`config.mk`:
```
export PLATFORM = ihp-sg13g2
export DESIGN_NAME = issue_hazard_ctrl
export DESIGN_NICKNAME = d
export VERILOG_FILES = /design/src/rtl/issue_hazard_ctrl.sv
export SDC_FILE = /design/constraint.sdc
export NUM_CORES = 1
export LEC_CHECK = 0
export ABC_AREA = 1
export BUFFER_PORTS_ARGS = -buffer_cell sg13g2_buf_2
export CAP_MARGIN = 40
export CORE_UTILIZATION = 38
export DETAILED_ROUTE_END_ITERATION = 10
export PLACE_DENSITY_LB_ADDON = 0.1
export REMOVE_ABC_BUFFERS = 1
export SYNTH_ARGS = -nofsm -noshare
export SYNTH_HDL_FRONTEND = slang
export SYNTH_SLANG_ARGS = --single-unit
```
`constraint.sdc`:
```
create_clock -name clock -period 1.5 [get_ports clock]
set_input_delay 0.375 -clock clock [delete_from_list [all_inputs] [get_ports clock]]
set_output_delay 0.375 -clock clock [all_outputs]
set_load 0.005 [all_outputs]
```
`src/rtl/issue_hazard_ctrl.sv`:
```
`default_nettype none
// ============================================================================
// Module   : issue_hazard_ctrl
// Brief    : ID/EX issue stage with a 3-entry replay buffer for hazard holds.
//            Optional statistics counters under ISSUE_HAZARD_CTRL_STATS_EN.
// Revision : 1.0
// ============================================================================
module issue_hazard_ctrl #(
    parameter int PACKET_W = 32
) (
    input  logic                     clock,
    input  logic                     reset,
    input  logic [2:0]               id_valid,
    input  logic [2:0][PACKET_W-1:0] id_packet,
    input  logic [1:0]               rollback,
    input  logic                     squash,
    input  logic                     ex_stall,
    output logic [2:0]               cand_valid,
    output logic [2:0][PACKET_W-1:0] cand_packet,
    output logic                     id_stall,
    output logic [2:0]               issue_valid,
    output logic [2:0][PACKET_W-1:0] issue_packet,
    output logic [1:0]               replay_cnt
`ifdef ISSUE_HAZARD_CTRL_STATS_EN
    ,
    output logic [31:0]              stall_cycles,
    output logic [31:0]              replay_insts
`endif
);

    typedef enum logic [0:0] {
        ST_PASS   = 1'b0,
        ST_REPLAY = 1'b1
    } state_t;

    state_t                     r_state;
    state_t                     w_state_next;
    logic [1:0]                 r_cnt;
    logic [2:0][PACKET_W-1:0]   r_buf;
    logic [2:0]                 r_issue_valid;
    logic [2:0][PACKET_W-1:0]   r_issue_packet;

    logic [1:0]                 w_limit;
    logic [2:0]                 w_issue_mask;
    logic [2:0]                 w_held_mask;
    logic [1:0]                 w_held_cnt;
    logic [2:0][PACKET_W-1:0]   w_held_buf;
    logic                       w_normal;

    assign w_normal = !squash && !ex_stall;
    assign w_limit  = 2'd3 - rollback;

    // Candidate selection; during reset the incoming group is presented directly.
    always_comb begin
        cand_valid  = id_valid;
        cand_packet = id_packet;
        if (!reset && r_state == ST_REPLAY) begin
            cand_packet = r_buf;
            for (int i = 0; i < 3; i++) begin
                cand_valid[i] = (2'(i) < r_cnt);
            end
        end
    end

    // Split candidates into issued and held ways, compacting held ways to slot 0.
    always_comb begin
        w_issue_mask = 3'b000;
        w_held_mask  = 3'b000;
        w_held_cnt   = 2'd0;
        w_held_buf   = '0;
        for (int i = 0; i < 3; i++) begin
            if (cand_valid[i]) begin
                if (2'(i) < w_limit) begin
                    w_issue_mask[i] = 1'b1;
                end else begin
                    w_held_mask[i]         = 1'b1;
                    w_held_buf[w_held_cnt] = cand_packet[i];
                    w_held_cnt             = w_held_cnt + 2'd1;
                end
            end
        end
    end

    always_comb begin
        w_state_next = r_state;
        if (squash) begin
            w_state_next = ST_PASS;
        end else if (!ex_stall) begin
            w_state_next = (w_held_cnt != 2'd0) ? ST_REPLAY : ST_PASS;
        end
    end

    always_ff @(posedge clock) begin
        if (reset) begin
            r_state        <= ST_PASS;
            r_cnt          <= 2'd0;
            r_buf          <= '0;
            r_issue_valid  <= 3'b000;
            r_issue_packet <= '0;
        end else begin
            r_state <= w_state_next;
            if (squash) begin
                r_cnt         <= 2'd0;
                r_issue_valid <= 3'b000;
            end else if (!ex_stall) begin
                r_cnt         <= w_held_cnt;
                r_buf         <= w_held_buf;
                r_issue_valid <= w_issue_mask;
                for (int i = 0; i < 3; i++) begin
                    r_issue_packet[i] <= w_issue_mask[i] ? cand_packet[i] : '0;
                end
            end
        end
    end

    assign id_stall     = !reset && !squash && (ex_stall || (r_cnt != 2'd0));
    assign issue_valid  = r_issue_valid;
    assign issue_packet = r_issue_packet;
    assign replay_cnt   = r_cnt;

`ifdef ISSUE_HAZARD_CTRL_STATS_EN
    logic [31:0] r_stall_cycles;
    logic [31:0] r_replay_insts;

    always_ff @(posedge clock) begin
        if (reset) begin
            r_stall_cycles <= 32'd0;
            r_replay_insts <= 32'd0;
        end else begin
            if (id_stall) begin
                r_stall_cycles <= r_stall_cycles + 32'd1;
            end
            if (w_normal) begin
                r_replay_insts <= r_replay_insts + {30'd0, w_held_cnt};
            end
        end
    end

    assign stall_cycles = r_stall_cycles;
    assign replay_insts = r_replay_insts;
`else
    logic w_unused;
    assign w_unused = w_normal ^ (^w_held_mask);
`endif

endmodule
`default_nettype wire

```
`ihp-sg13g2_excerpts/config.mk`:
```
# Excerpt of ihp-sg13g2/config.mk
# The design's config.mk overrides what is set with ?=.
export DONT_USE_CELLS += \
sg13g2_lgcp_1 \
sg13g2_sighold \
sg13g2_slgcp_1 \
sg13g2_dfrbp_2
export IO_PLACER_V ?= Metal2
export IO_PLACER_H ?= Metal3
export MIN_ROUTING_LAYER    ?= Metal2
export MAX_ROUTING_LAYER    ?= Metal5
```
`ihp-sg13g2_excerpts/tech.lef`:
```
# Excerpt of ihp-sg13g2/lef/sg13g2_tech.lef
LAYER Metal1
  TYPE ROUTING ;
  DIRECTION HORIZONTAL ;
  PITCH 0.42 ;
  WIDTH 0.16 ;
END Metal1
LAYER Metal2
  TYPE ROUTING ;
  DIRECTION VERTICAL ;
  PITCH 0.48 ;
  WIDTH 0.20 ;
END Metal2
LAYER Metal3
  TYPE ROUTING ;
  DIRECTION HORIZONTAL ;
  PITCH 0.42 ;
  WIDTH 0.20 ;
END Metal3
LAYER Metal4
  TYPE ROUTING ;
  DIRECTION VERTICAL ;
  PITCH 0.48 ;
  WIDTH 0.20 ;
END Metal4
LAYER Metal5
  TYPE ROUTING ;
  DIRECTION HORIZONTAL ;
  PITCH 0.42 ;
  WIDTH 0.20 ;
END Metal5
# Excerpt of ihp-sg13g2/lef/sg13g2_stdcell.lef
SITE CoreSite
  CLASS CORE ;
  SIZE 0.48 BY 3.78 ;
END CoreSite
```
`ihp-sg13g2_excerpts/setRC.tcl`:
```
# Excerpt of ihp-sg13g2/setRC.tcl
# kohm/um and pF/um, for estimates until the routed wires are extracted.
set_layer_rc -layer Metal2 -resistance 2.53519E-03 -capacitance 1.69121E-04
set_layer_rc -layer Metal3 -resistance 1.54329E-03 -capacitance 1.82832E-04
set_layer_rc -layer Metal4 -resistance 6.31424E-04 -capacitance 1.66454E-04
set_layer_rc -layer Metal5 -resistance 6.84051E-04 -capacitance 8.57431E-05
set_wire_rc -signal -resistance 2.07259E-03 -capacitance 1.73072E-04
set_wire_rc -clock -resistance 2.48603E-03 -capacitance 1.44812E-04
```
`ihp-sg13g2_excerpts/cells.lib`:
```
/* Excerpt of the cell library that the flow read, with its values unchanged. Cells: for some kinds
   of gate, the type with the most instances after synthesis of run 1. Some cells of the worst setup
   path after layout of run 1 are included. Delay tables are given for some arcs of that path.
   Further tables are examples, with their first few index points only. Other cells, attributes and
   tables are omitted. */
/* ihp-sg13g2/lib/sg13g2_stdcell_typ_1p20V_25C.lib */
library (sg13g2_stdcell_typ_1p20V_25C) {
  delay_model : table_lookup;
  capacitive_load_unit (1,pf);
  leakage_power_unit : "1pW";
  time_unit : "1ns";
  voltage_unit : "1V";
  nom_temperature : 25;
  nom_voltage : 1.2;
  operating_conditions (sg13g2_stdcell_typ_1p20V_25C) {
    process : 1;
    temperature : 25;
    voltage : 1.2;
  }
  lu_table_template (TIMING_DELAY_7x7ds1) {
    variable_1 : input_net_transition;
    variable_2 : total_output_net_capacitance;
  }
  power_lut_template (passive_POWER_7x1ds1) {
    variable_1 : input_transition_time;
  }
  cell (sg13g2_a21oi_2) {
    area : 14.5152;
    pin (Y) {
      direction : "output";
      function : "!((A1*A2)+B1)";
      timing () {
        related_pin : "A2";
        timing_sense : negative_unate;
        timing_type : combinational;
        cell_rise (TIMING_DELAY_7x7ds1) {
          index_1 ("0.0186, 0.0966, 0.174, 0.3294, 0.6408, 1.263, 2.5074");
          index_2 ("0.001, 0.0468, 0.078, 0.1296, 0.216, 0.36, 0.6");
          values ( \
            "0.0509954, 0.185723, 0.276053, 0.425305, 0.674506, 1.09062, 1.78287", \
            "0.0785486, 0.218856, 0.309313, 0.458601, 0.708429, 1.12431, 1.81796", \
            "0.0945351, 0.246691, 0.338073, 0.487466, 0.737381, 1.15398, 1.84574", \
            "0.115043, 0.29586, 0.39299, 0.545452, 0.796008, 1.21197, 1.90491", \
            "0.139365, 0.374467, 0.487033, 0.653668, 0.913164, 1.33236, 2.02566", \
            "0.166534, 0.485578, 0.62723, 0.82579, 1.11708, 1.55978, 2.26214", \
            "0.203125, 0.633946, 0.824522, 1.08217, 1.43557, 1.9471, 2.70491" \
          );
        }
      }
    }
    pin (A1) {
      direction : "input";
      capacitance : 0.00581304;
    }
    pin (A2) {
      direction : "input";
      capacitance : 0.00608028;
    }
    pin (B1) {
      direction : "input";
      capacitance : 0.00564011;
    }
  }
  cell (sg13g2_buf_2) {
    area : 9.072;
    pin (X) {
      direction : "output";
      function : "A";
      timing () {
        related_pin : "A";
        timing_sense : positive_unate;
        timing_type : combinational;
        cell_fall (TIMING_DELAY_7x7ds1) {
          index_1 ("0.0186, 0.0966, 0.174, 0.3294, 0.6408, 1.263, 2.5074");
          index_2 ("0.001, 0.0468, 0.078, 0.1296, 0.216, 0.36, 0.6");
          values ( \
            "0.0610477, 0.122568, 0.157706, 0.215185, 0.311077, 0.470558, 0.736255", \
            "0.0973287, 0.160149, 0.195372, 0.252816, 0.348678, 0.508213, 0.773823", \
            "0.121182, 0.185907, 0.221283, 0.278717, 0.374545, 0.533945, 0.799671", \
            "0.154834, 0.224317, 0.259635, 0.317004, 0.4127, 0.572011, 0.837483", \
            "0.200369, 0.278554, 0.314848, 0.371552, 0.466412, 0.625818, 0.890958", \
            "0.25536, 0.348347, 0.386094, 0.442896, 0.537948, 0.696205, 0.961124", \
            "0.323575, 0.436744, 0.478766, 0.539276, 0.635419, 0.794093, 1.05872" \
          );
        }
      }
    }
    pin (A) {
      direction : "input";
      capacitance : 0.00261926;
    }
  }
  cell (sg13g2_dfrbpq_1) {
    area : 48.9888;
    cell_leakage_power : 510.516;
    pin (Q) {
      direction : "output";
      function : "IQ";
    }
    pin (CLK) {
      direction : "input";
      capacitance : 0.00276968;
      internal_power () {
        rise_power (passive_POWER_7x1ds1) {
          index_1 ("0.0186, 0.0966");
          values ( \
            "0.0110468, 0.0106605" \
          );
        }
      }
    }
    pin (D) {
      direction : "input";
      capacitance : 0.00141962;
    }
    pin (RESET_B) {
      direction : "input";
      capacitance : 0.00508666;
    }
    ff (IQ,IQN) {
      clear : "RESET_B'";
      clocked_on : "CLK";
      next_state : "D";
    }
  }
  cell (sg13g2_nand2_1) {
    area : 7.2576;
    cell_leakage_power : 81.2456;
    pin (Y) {
      direction : "output";
      function : "!(A*B)";
    }
    pin (A) {
      direction : "input";
      capacitance : 0.00288593;
    }
    pin (B) {
      direction : "input";
      capacitance : 0.00297812;
    }
  }
  cell (sg13g2_nor2_1) {
    area : 7.2576;
    cell_leakage_power : 82.9235;
    pin (Y) {
      direction : "output";
      function : "!(A+B)";
    }
    pin (A) {
      direction : "input";
      capacitance : 0.00304068;
    }
    pin (B) {
      direction : "input";
      capacitance : 0.00291906;
    }
  }
}
```
; ---- Use of the excerpt's cells after synthesis of run 1
[synth_cell_usage]
columns = cell, count, area_um2
row1 = nand2_1, 429, 3113.5
row2 = dfrbpq_1, 198, 9699.8
row3 = nor2_1, 198, 1437.0
row4 = buf_2, 19, 172.4
row5 = other types (18), 687, 6040.4
row6 = total, 1531, 20463.1

; ---- Cell delays on the worst setup path of the routed design of run 1
; Loads are pin plus wire capacitance. Wire resistance can move a delay away from a plain table lookup.
[layout_path_start]
path_type = register -> register
launch_clock_arrival_ns = 0.3832
[layout_arcs]
columns = cell, arc, edges, input_wire_delay_ns, input_transition_ns, fanout, output_load_pF, arc_delay_ns
row1 = dfrbpq_2, CLK -> Q, rise -> rise, 0.0000, 0.0334, 3, 0.0204, 0.2048
row2 = nand2_2, B -> Y, rise -> fall, 0.0004, 0.0536, 3, 0.0234, 0.0958
row3 = buf_8, A -> X, fall -> fall, 0.0002, 0.0810, 6, 0.0977, 0.1244
row4 = buf_8, A -> X, fall -> fall, 0.0010, 0.0534, 1, 0.0098, 0.0827
row5 = buf_8, A -> X, fall -> fall, 0.0001, 0.0205, 1, 0.0102, 0.0672
row6 = buf_8, A -> X, fall -> fall, 0.0001, 0.0195, 1, 0.0196, 0.0700
row7 = buf_16, A -> X, fall -> fall, 0.0002, 0.0226, 3, 0.0239, 0.0691
row8 = nand2_2, A -> Y, fall -> rise, 0.0004, 0.0205, 1, 0.0074, 0.0302
row9 = nand2_2, B -> Y, rise -> fall, 0.0001, 0.0312, 3, 0.0119, 0.0615
row10 = buf_1, A -> X, fall -> fall, 0.0001, 0.0479, 1, 0.0035, 0.0713
row11 = buf_2, A -> X, fall -> fall, 0.0000, 0.0220, 2, 0.0074, 0.0713
row12 = nand3_1, A -> Y, fall -> rise, 0.0001, 0.0245, 3, 0.0159, 0.0708
row13 = buf_1, A -> X, rise -> rise, 0.0001, 0.0866, 1, 0.0078, 0.0988
row14 = nand2_2, B -> Y, rise -> fall, 0.0001, 0.0425, 2, 0.0217, 0.0877
row15 = inv_4, A -> Y, fall -> rise, 0.0002, 0.0923, 2, 0.0389, 0.0683
row16 = buf_16, A -> X, rise -> rise, 0.0007, 0.0580, 6, 0.0832, 0.0902
row17 = buf_16, A -> X, rise -> rise, 0.0036, 0.0353, 5, 0.0552, 0.0742
row18 = nand2_2, A -> Y, rise -> fall, 0.0022, 0.0276, 1, 0.0068, 0.0433
row19 = a21oi_2, A2 -> Y, fall -> rise, 0.0000, 0.0344, 1, 0.0053, 0.0694
[layout_path_end]
arrival_time_ns = 1.9439
required_time_ns = 1.7540
slack_ns = -0.1899

==> reports/metrics.cfg, run 1 <==
[setup_path]
cp.arrival_ps = 1940
critPathSlowestCell = dfrbpq_2
worstSetupStartpointType = flop
end_kind = flop
cp_cell_sequence = nand2_2, buf_8, buf_8, buf_8, buf_8, buf_16, nand2_2, nand2_2, buf_1, buf_2, nand3_1, buf_1, nand2_2, inv_4, buf_16, buf_16, nand2_2, a21oi_2
cp_data_required_time_ps = 1750
path_class = reg -> reg
cp_max_fo = 6
crit_path_max_incr_delay_ps = 200
path_common_cell = nand2_2

[power_and_ir_drop]
max-vdd-ir-drop_uv = 12600
combPwrFrac = 0.153
power.density_mw_per_mm2 = 433
p_total_mw = 14.6
p_switching_mw = 2.97
clock_power_share = 0.337
p_int_mw = 11.7
power.leakage_nw = 1460
seqPwrFrac = 0.510
p_sw_frac = 0.203

[yosys]
avgSynthCellArea_um2 = 13.4
synth.mux.area_fraction = 0
synth.area.top_cells = dfrbpq_1 47%, nand2_1 15%, o21ai_1 8.2%
yosysTopAreaCellShare = 0.474
synth_compound_area_frac = 0.174
syn_area_mm2 = 0.0205
synth_ff_type = dfrbpq_1
yosysUniqueCellTypes = 22
ys_warn_count = 1
ys_seq_area_frac = 0.474
synth_top_cell_by_area = dfrbpq_1
synth_xor_area_frac = 0
ys_ff_latch = 198
syn_inst = 1531
synth_comb_area_leader = simple AND/OR/NAND/NOR gates
synth-simple-area-share = 0.262

[route]
route.detailed.drc = 0
routed-wl-metal3_um = 28900
first_pass_iters = 4
wirelength_um = 64800
wl_metal2_um = 34100
ant_nets = 0
vias_per_cell = 5.12
drt_iter0_markers = 624
avgRoutedWirePerCell_um = 25.0
wl_metal4_um = 1780
vias = 13300

[grt]
grt_max_degree = 17
antenna_found_initial = 0
grt_pass1_vias = 13600
grt.total_usage = 0.114
grt_pass1_wl_um = 95200
grt-ovfl-total = 0

[clocking]
tritoncts = done
cts_buffer_depth = 3
htree_levels = 5
clk_latency_ps = 380
numCtsBuffers = 49
cts.clk_slew.worst_paths_ps = 30
cts-root-buf = buf_8
cts.sinks = 198

[place]
place_hpwl_um = 47500
numPortBuffers = 305
gp_congestion = 0.554

[floorplan]
die_x_um = 267
die_y_um = 267
coreArea_mm2 = 0.0533
start_util = 0.384
dieArea_mm2 = 0.0713
ios = 306
rows = 61
n_tap_cell = 0

[cells_and_area]
drive_gt1_frac = 0.308
fin_nets = 2693
layout_common_cells = 414 x buf_1, 381 x buf_2, 298 x nand2_1
final_common_cell = buf_1
syn_to_final_growth_pct = 65.2
antenna_cells = 0

[run]
maxCapViolCount = 0

[timing]
finalHoldViolCount = 0
rsz0062_at_grt = yes
min_period_ps = 1690
hold_ws_ps = 220
clock_skew_ps = 9.25
worst_pin_slew_ps = 284
slew_violations = 0
drv_fanout = 1
fmax_mhz = 592
relSlewSlack = 0.887
fin_ws_ps = -190
setup_viol = 200
min_period_over_period = 1.13

[outcome]
status = complete, but fails checks
violations = max-fanout violations, negative setup slack

[min_path]
min_path_type = in -> reg

## path summary, 6_finish.rpt
kind,from,endpoint,slack [ps],cells after the start
worst max register to register,r_state,r_buf[47],-190,18
worst min-delay path,ex_stall,r_state,220,3
worst min register to register,issue_packet[47],issue_packet[47],300,2
worst max-delay path,r_state,r_buf[47],-190,18
## power groups by stage
stage | combinational, mW | sequential (mW) | clock [mW]
floorplan | 0.711 | 7.50 | 0
global placement | 1.67 | 7.53 | 0
detailed placement | 1.68 | 7.53 | 0
CTS | 1.89 | 7.47 | 4.97
global route | 2.45 | 7.48 | 5.19
finish | 2.24 | 7.47 | 4.94
## state kept, by name (all words and copies together) (netlist names)
| name | count |
|---|---|
| issue_packet | 96 |
| issue_valid | 3 |
| r_buf | 96 |
| r_state | 1 |
| replay_cnt | 2 |
## critical path: cells and delay by family, from the launching register on
family | cells | cell delay [ps]
AO/OA/AOI/OAI | 1 | 70
buffers and inverters | 11 | 880
flip-flops | 1 | 200
AND/OR/NAND/NOR | 6 | 390
## synthesized netlist by cell type, types with 3 or more instances
cell type,number
buf_2,19
nor2_2,3
buf_4,15
nor2b_1,4
buf_1,78
nor2_1,198
inv_1,107
dfrbpq_1,198
nand3_1,43
o21ai_1,184
buf_8,11
nand2_1,429
nand2b_1,30
a22oi_1,41
nand2_2,4
a21oi_1,159
## cell families after synthesis
| logic type | after synthesis |
|---|---|
| AO/OA/AOI/OAI | 385 |
| flip-flops | 198 |
| buffers and inverters | 233 |
| AND/OR/NAND/NOR | 714 |
| other | 1 |
## through the flow
stage / instances / utilization / TNS [ps] / instance area (µm²) / worst slack [ps]
after floorplan: 1605 / - / -1062990 / 20700 / -6440
after global placement: 2308 / 0.518 / -17840 / 27600 / -170
after detailed placement: 2308 / 0.518 / -24340 / 27600 / -208
after CTS: 2571 / 0.588 / -14140 / 31400 / -179
after global routing: 2592 / 0.634 / -47500 / 33800 / -317
final: 2592 / 0.634 / -24170 / 33800 / -190
## routing by layer
metal / GRT usage / share of wire / vias to the layer above
Metal1: - / - / 7010
Metal2: 0.274 / 0.53 / 5979
Metal3: 0.186 / 0.45 / 269
Metal4: 0.00246 / 0.027 / 4
Metal5: 0 / 0.000093 / -
## cell type report
type	count	area, µm²
fillers	2948	19500
repair buffers	932	10700
inverters	110	631
flip-flops and latches	198	9700
clock buffers	49	1500
clock inverters	6	32.7
tie cells	198	1440
multi-input cells	1099	9810
## timing repair
action                                 in CTS  in global routing
pin swaps                                  88                129
setup endpoints to repair                 100                228
setup buffers                             212                121
hold buffers                                0                  0
endpoints found under the hold margin       0                  0
gates resized for setup                    98                333
(Power assumes the default switching activity.)
==> run 2: changes to the inputs <==
Settings changed: CELL_PAD_IN_SITES_DETAIL_PLACEMENT from default to 1, CELL_PAD_IN_SITES_GLOBAL_PLACEMENT from default to 1.
Clock period 1.5 ns to 2.1 ns, I/O delays scaled along.
==> run 2 against run 1 <==
Compared with the run above: largest cell class is now flip-flops and latches; cell area is 20% lower; the run ends with max-fanout violations unresolved; critical path depth is 9 lower; highest routed layer is now Metal4; first-iteration DRC count is 31% lower; largest power group unchanged; critical endpoint is now cand_packet[50].
==> reports/metrics.cfg, run 2 (synthesis gave the netlist of run 1 again) <==
[grt]
grt-ovfl-total = 0  ; unchanged
grt.total_usage = 0.112  ; -0.00129
grt_max_degree = 17  ; unchanged
grt_pass1_vias = 12700  ; -6.8%
antenna_found_initial = 0  ; unchanged
grt_pass1_wl_um = 93700  ; -1.6%

[timing]
clock_skew_ps = 10.4  ; +1.14 ps
setup_viol = 0  ; -100%
slew_violations = 0  ; unchanged
rsz0062_at_grt = no
fin_ws_ps = 114  ; +304 ps
fmax_mhz = 504
drv_fanout = 1  ; unchanged
fin_tns_setup_ps = 0  ; +24170 ps
min_period_ps = 1990
worst_pin_slew_ps = 326  ; +42.5 ps
relSlewSlack = 0.870  ; -0.0169
min_period_over_period = 0.946
finalHoldViolCount = 0  ; unchanged

[clocking]
hold_buffers = 0  ; unchanged
tritoncts = done
cts.sinks = 198  ; unchanged
numCtsBuffers = 49  ; unchanged
cts_buffer_depth = 3  ; unchanged
cts.clk_slew.worst_paths_ps = 30  ; about the same
cts-root-buf = buf_8
htree_levels = 5  ; unchanged
clk_latency_ps = 380  ; about the same

[power_and_ir_drop]
power.density_mw_per_mm2 = 366  ; -15%
power.leakage_nw = 1560  ; +6.7%
max-vdd-ir-drop_uv = 27600  ; +120%

[route]
route.detailed.drc = 0  ; unchanged
routed.top_layer = Metal4
wirelength_um = 61600  ; -4.9%
wl_metal4_um = 1130  ; -37%
routed-wl-metal3_um = 27700  ; -4.0%
avgRoutedWirePerCell_um = 28.0  ; +12%
drt_iter0_markers = 430  ; -31%
ant_nets = 0  ; unchanged
first_pass_iters = 4  ; unchanged
vias_per_cell = 5.33  ; +4.1%
vias = 11700  ; -12%
wl_metal2_um = 32700  ; -4.0%

[outcome]
violations = max-fanout violations
status = complete, but fails checks

[place]
dp_slack_ps = 25.8  ; +233 ps
numPortBuffers = 305  ; unchanged
placed_cell_area_mm2 = 0.0254  ; -8.1%
gp_congestion = 0.548  ; -0.98%
place_hpwl_um = 50100  ; +5.4%
dp_cells = 2141  ; -7.2%

[cells_and_area]
fin_cells = 2197  ; -15%
final.fill_count = 4004  ; +36%
utilization = 0.504  ; -0.129
antenna_cells = 0  ; unchanged
layout_common_cells = 429 x nand2_1, 332 x buf_2, 198 x nor2_1, 198 x tiehi, 197 x dfrbpq_1
final_cell_area_mm2 = 0.0269  ; -20%
final_common_cell = nand2_1
fin_nets = 2298  ; -15%
drive_gt1_frac = 0.186  ; -0.123
syn_to_final_growth_pct = 31.5

[setup_path]
cp.arrival_ps = 1460  ; -480 ps
worstSetupStartpointType = input pin
cp_max_fo = 8  ; +2
reg2reg_slack_ps = 440  ; +630 ps
path_class = in -> out
end_kind = primary output
cp_data_required_time_ps = 1570  ; -180 ps

[floorplan]
ios = 306  ; unchanged
die_x_um = 267  ; unchanged
die_y_um = 267  ; unchanged
n_tap_cell = 0  ; unchanged
rows = 61  ; unchanged
start_util = 0.384  ; unchanged
dieArea_mm2 = 0.0713  ; unchanged
coreArea_mm2 = 0.0533  ; unchanged

[run]
maxCapViolCount = 0  ; unchanged

[min_path]
min_path_type = reg -> reg

run 2: cell types whose count changed in the layout (fill, tap and decap cells not counted), moves of 3 or more:
cell     change
nand2_2    -131
buf_2       -49
buf_4       -11
a21oi_1     +54
buf_1      -223
buf_16      -52
buf_8       -60
a21oi_2     -54
nor2_1      +30
inv_1        +3
nand2_1    +131
nor2_2      -30
run 2: cell type report:
class | instances | area (µm²) | share of cell area
clock inverters | 6 | 32.7 | 0.00121
multi-input cells | 1099 | 8930 | 0.332
flip-flops and latches | 198 | 9700 | 0.361
tie cells | 198 | 1440 | 0.0534
inverters | 110 | 611 | 0.0227
repair buffers | 537 | 4690 | 0.174
clock buffers | 49 | 1500 | 0.0559
run 2: worst max-delay path, cell delays in order:
cell and delay, ps:
buf_2 90, inv_4 40, nand2_2 70, buf_2 160
buf_1 190, buf_1 150, nand2_1 70, o21ai_1 60
buf_2 110
run 2: final timing paths:
kind               startpoint               end  depth (start not counted)
max                     reset   cand_packet[50]                          9
max reg2reg           r_state         r_buf[29]                         13
min reg2reg  issue_packet[47]  issue_packet[47]                          2
min          issue_packet[47]  issue_packet[47]                          2
run 2: report_power, final:
part	internal [mW]	switching [mW]
logic	0.379	0.646
clock network	2.27	1.23
registers	5.28	0.0550
run 2: per-layer routing:
layer / global-route usage / vias to the layer above
Metal1: - / 6201
Metal2: 0.275 / 5401
Metal3: 0.182 / 101
Metal4: 0.00150 / 0
Metal5: 0 / -
run 2: per-stage QoR:
stage	total power, mW	hold slack, ps
floorplan	5.87	274
global placement	6.39	293
detailed placement	6.41	297
CTS	9.92	307
global route	10.2	321
finish	9.86	301
run 2: what timing repair did:
action,4_1_cts,5_1_grt
gates resized for setup,0,2
endpoints found under the setup margin,0,43
setup buffers,0,1
==> run 3: changes to the inputs <==
Clock period 2.1 ns to 2.07 ns, I/O delays scaled along.
==> run 3 against run 2 <==
Compared with the run above: the run still ends with max-fanout violations unresolved; power grew 2.2%; cell area is 2.0% higher; global-route usage rose by 0.14 points; via count up 2.6%; largest cell class unchanged.
==> reports/metrics.cfg, run 3 (synthesis gave the netlist of run 1 again) <==
[place]
dp_cells = 2212  ; +3.3%
gp_congestion = 0.552  ; +0.67%
placed_cell_area_mm2 = 0.0259  ; +2.0%
numPortBuffers = 305  ; unchanged
place_hpwl_um = 51000  ; +1.7%
dp_slack_ps = -43.2  ; -69.0 ps

[cells_and_area]
final_cell_area_mm2 = 0.0274  ; +2.0%
utilization = 0.515  ; +0.0101
fin_nets = 2373  ; +3.3%
antenna_cells = 0  ; unchanged
seq_area_mm2 = 0.00970  ; unchanged
final.fill_count = 3973  ; -0.77%
layout_common_cells = 429 x nand2_1, 344 x buf_2, 257 x buf_1
fin_cells = 2272  ; +3.4%
multiInputGateArea_mm2 = 0.00893  ; unchanged
syn_to_final_growth_pct = 34.1
final_common_cell = nand2_1
drive_gt1_frac = 0.184  ; -0.00217

[clocking]
cts_buffer_depth = 3  ; unchanged
cts.sinks = 198  ; unchanged
tritoncts = done
cts-root-buf = buf_8
hold_buffers = 0  ; unchanged
htree_levels = 5  ; unchanged
cts.clk_slew.worst_paths_ps = 30  ; about the same
numCtsBuffers = 49  ; unchanged
clk_latency_ps = 380  ; about the same

[outcome]
violations = max-fanout violations
status = complete, but fails checks

[grt]
antenna_found_initial = 0  ; unchanged
grt_pass1_vias = 13100  ; +3.3%
grt-ovfl-total = 0  ; unchanged
grt_pass1_wl_um = 94600  ; +0.94%
grt.total_usage = 0.114  ; +0.00135
grt_max_degree = 17  ; unchanged

[route]
ant_nets = 0  ; unchanged
wirelength_um = 62600  ; +1.6%
avgRoutedWirePerCell_um = 27.5  ; -1.7%
vias = 12000  ; +2.6%
drt_iter0_markers = 483  ; +12%
vias_per_cell = 5.29  ; -0.77%
first_pass_iters = 5  ; +1
route.detailed.drc = 0  ; unchanged

[timing]
min_period_over_period = 0.961
worst_pin_slew_ps = 340  ; +13.9 ps
relSlewSlack = 0.864  ; -0.00553
finalHoldViolCount = 0  ; unchanged
fin_tns_setup_ps = 0  ; unchanged
min_period_ps = 1990
rsz0062_at_grt = yes
slew_violations = 0  ; unchanged
fmax_mhz = 503
drv_fanout = 1  ; unchanged
fin_ws_ps = 80.6  ; -33.7 ps
clock_skew_ps = 7.98  ; -2.42 ps
setup_viol = 0  ; unchanged

[setup_path]
worstReg2RegStart = replay_cnt[1]
crit_path_max_incr_delay_ps = 150  ; -40 ps
crit_family = buffers and inverters
end_kind = primary output
reg2reg_slack_ps = 420  ; -20 ps
cp_data_required_time_ps = 1550  ; -20 ps
r2r.worst_path.cells = 12  ; -1
cp_max_fo = 8  ; unchanged
path_common_cell = buf_2
worstSetupStartpointType = input pin
r2r_end = r_buf[31]
path_class = in -> out
critPathSlowestCell = buf_1
crit_buf_inv = 6  ; unchanged
cp.arrival_ps = 1470  ; about the same
cp_cell_sequence = buf_2, inv_4, nand2_2, buf_2, buf_1, buf_1, o21ai_1, buf_2

[power_and_ir_drop]
clock_power_share = 0.356  ; about the same
p_switching_mw = 2.00  ; +3.8%
seqPwrFrac = 0.537  ; -0.004
p_int_mw = 8.07  ; +1.8%
max-vdd-ir-drop_uv = 13000  ; -53%
power.leakage_nw = 1520  ; -2.1%
power.density_mw_per_mm2 = 367  ; +0.22%
combPwrFrac = 0.108  ; +0.004
p_sw_frac = 0.199  ; +0.00307

[floorplan]
die_y_um = 267  ; unchanged
coreArea_mm2 = 0.0533  ; unchanged
start_util = 0.384  ; unchanged
dieArea_mm2 = 0.0713  ; unchanged
n_tap_cell = 0  ; unchanged
ios = 306  ; unchanged
die_x_um = 267  ; unchanged
rows = 61  ; unchanged

[min_path]
worstHoldStart = r_buf[22]
whs_endpoint = r_buf[22]
min_path_type = reg -> reg
min_path_cells = 2  ; unchanged

[run]
maxCapViolCount = 0  ; unchanged

-- run 3: cell count changes in the layout (fill, tap and decap cells not counted) --
cell	change
buf_1	+66
buf_16	+1
buf_2	+12
buf_8	-4
-- run 3: final cells by class --
cell class | count | area share
timing repair buffer | 612 | 0.191
clock buffer | 49 | 0.0548
sequential | 198 | 0.353
tie | 198 | 0.0524
clock inverter | 6 | 0.00119
inverter | 110 | 0.0223
multi-input combinational | 1099 | 0.325
-- run 3: stage by stage --
stage,hold slack [ps],power (mW)
global route,321,10.4
finish,305,10.1
detailed placement,296,6.54
global placement,293,6.52
CTS,307,10.1
floorplan,274,5.95
-- run 3: repair_timing --
item / CTS / global route
setup buffers: 0 / 5
endpoints found under the setup margin: 0 / 55
resized for setup: 0 / 3
-- run 3: routing by layer --
| layer | wire length, µm | vias to the layer above | track usage | part of all wire |
|---|---|---|---|---|
| Metal5 | 6 | - | 0 | 0.000096 |
| Metal4 | 1040 | 4 | 0.00252 | 0.017 |
| Metal3 | 28300 | 135 | 0.184 | 0.45 |
| Metal2 | 33200 | 5512 | 0.278 | 0.53 |
| Metal1 | - | 6358 | - | - |
-- run 3: worst max-delay path by stage --
stage | startpoint | cells past startpoint | to | slack, ps
global placement | reset | 13 | r_buf[5] | 40
global route | reset | 9 | cand_packet[14] | -3
floorplan | ex_stall | 5 | issue_packet[32] | -6010
detailed placement | reset | 11 | r_buf[77] | -40
CTS | r_state | 6 | cand_packet[67] | 20
finish | reset | 8 | cand_packet[25] | 80
-- run 3: worst reg2reg max path: stages, from the launching register on --
cell and delay (ps):
dfrbpq_1 220, nor2_1 140, nand2_1 80, nand3_1 70, buf_1 150, buf_1 230
buf_1 220, nor2_1 60, nor2_1 70, nand2_1 80, nand2_1 70, nand2_1 70
a21oi_1 70
-- run 3: power groups by stage --
stage	clock, mW	sequential [mW]	combinational (mW)
3_5_place_dp	0	5.46	1.08
2_1_floorplan	0	5.44	0.515
3_3_place_gp	0	5.45	1.06
5_1_grt	3.78	5.42	1.22
4_1_cts	3.62	5.41	1.09
6_report	3.58	5.41	1.09
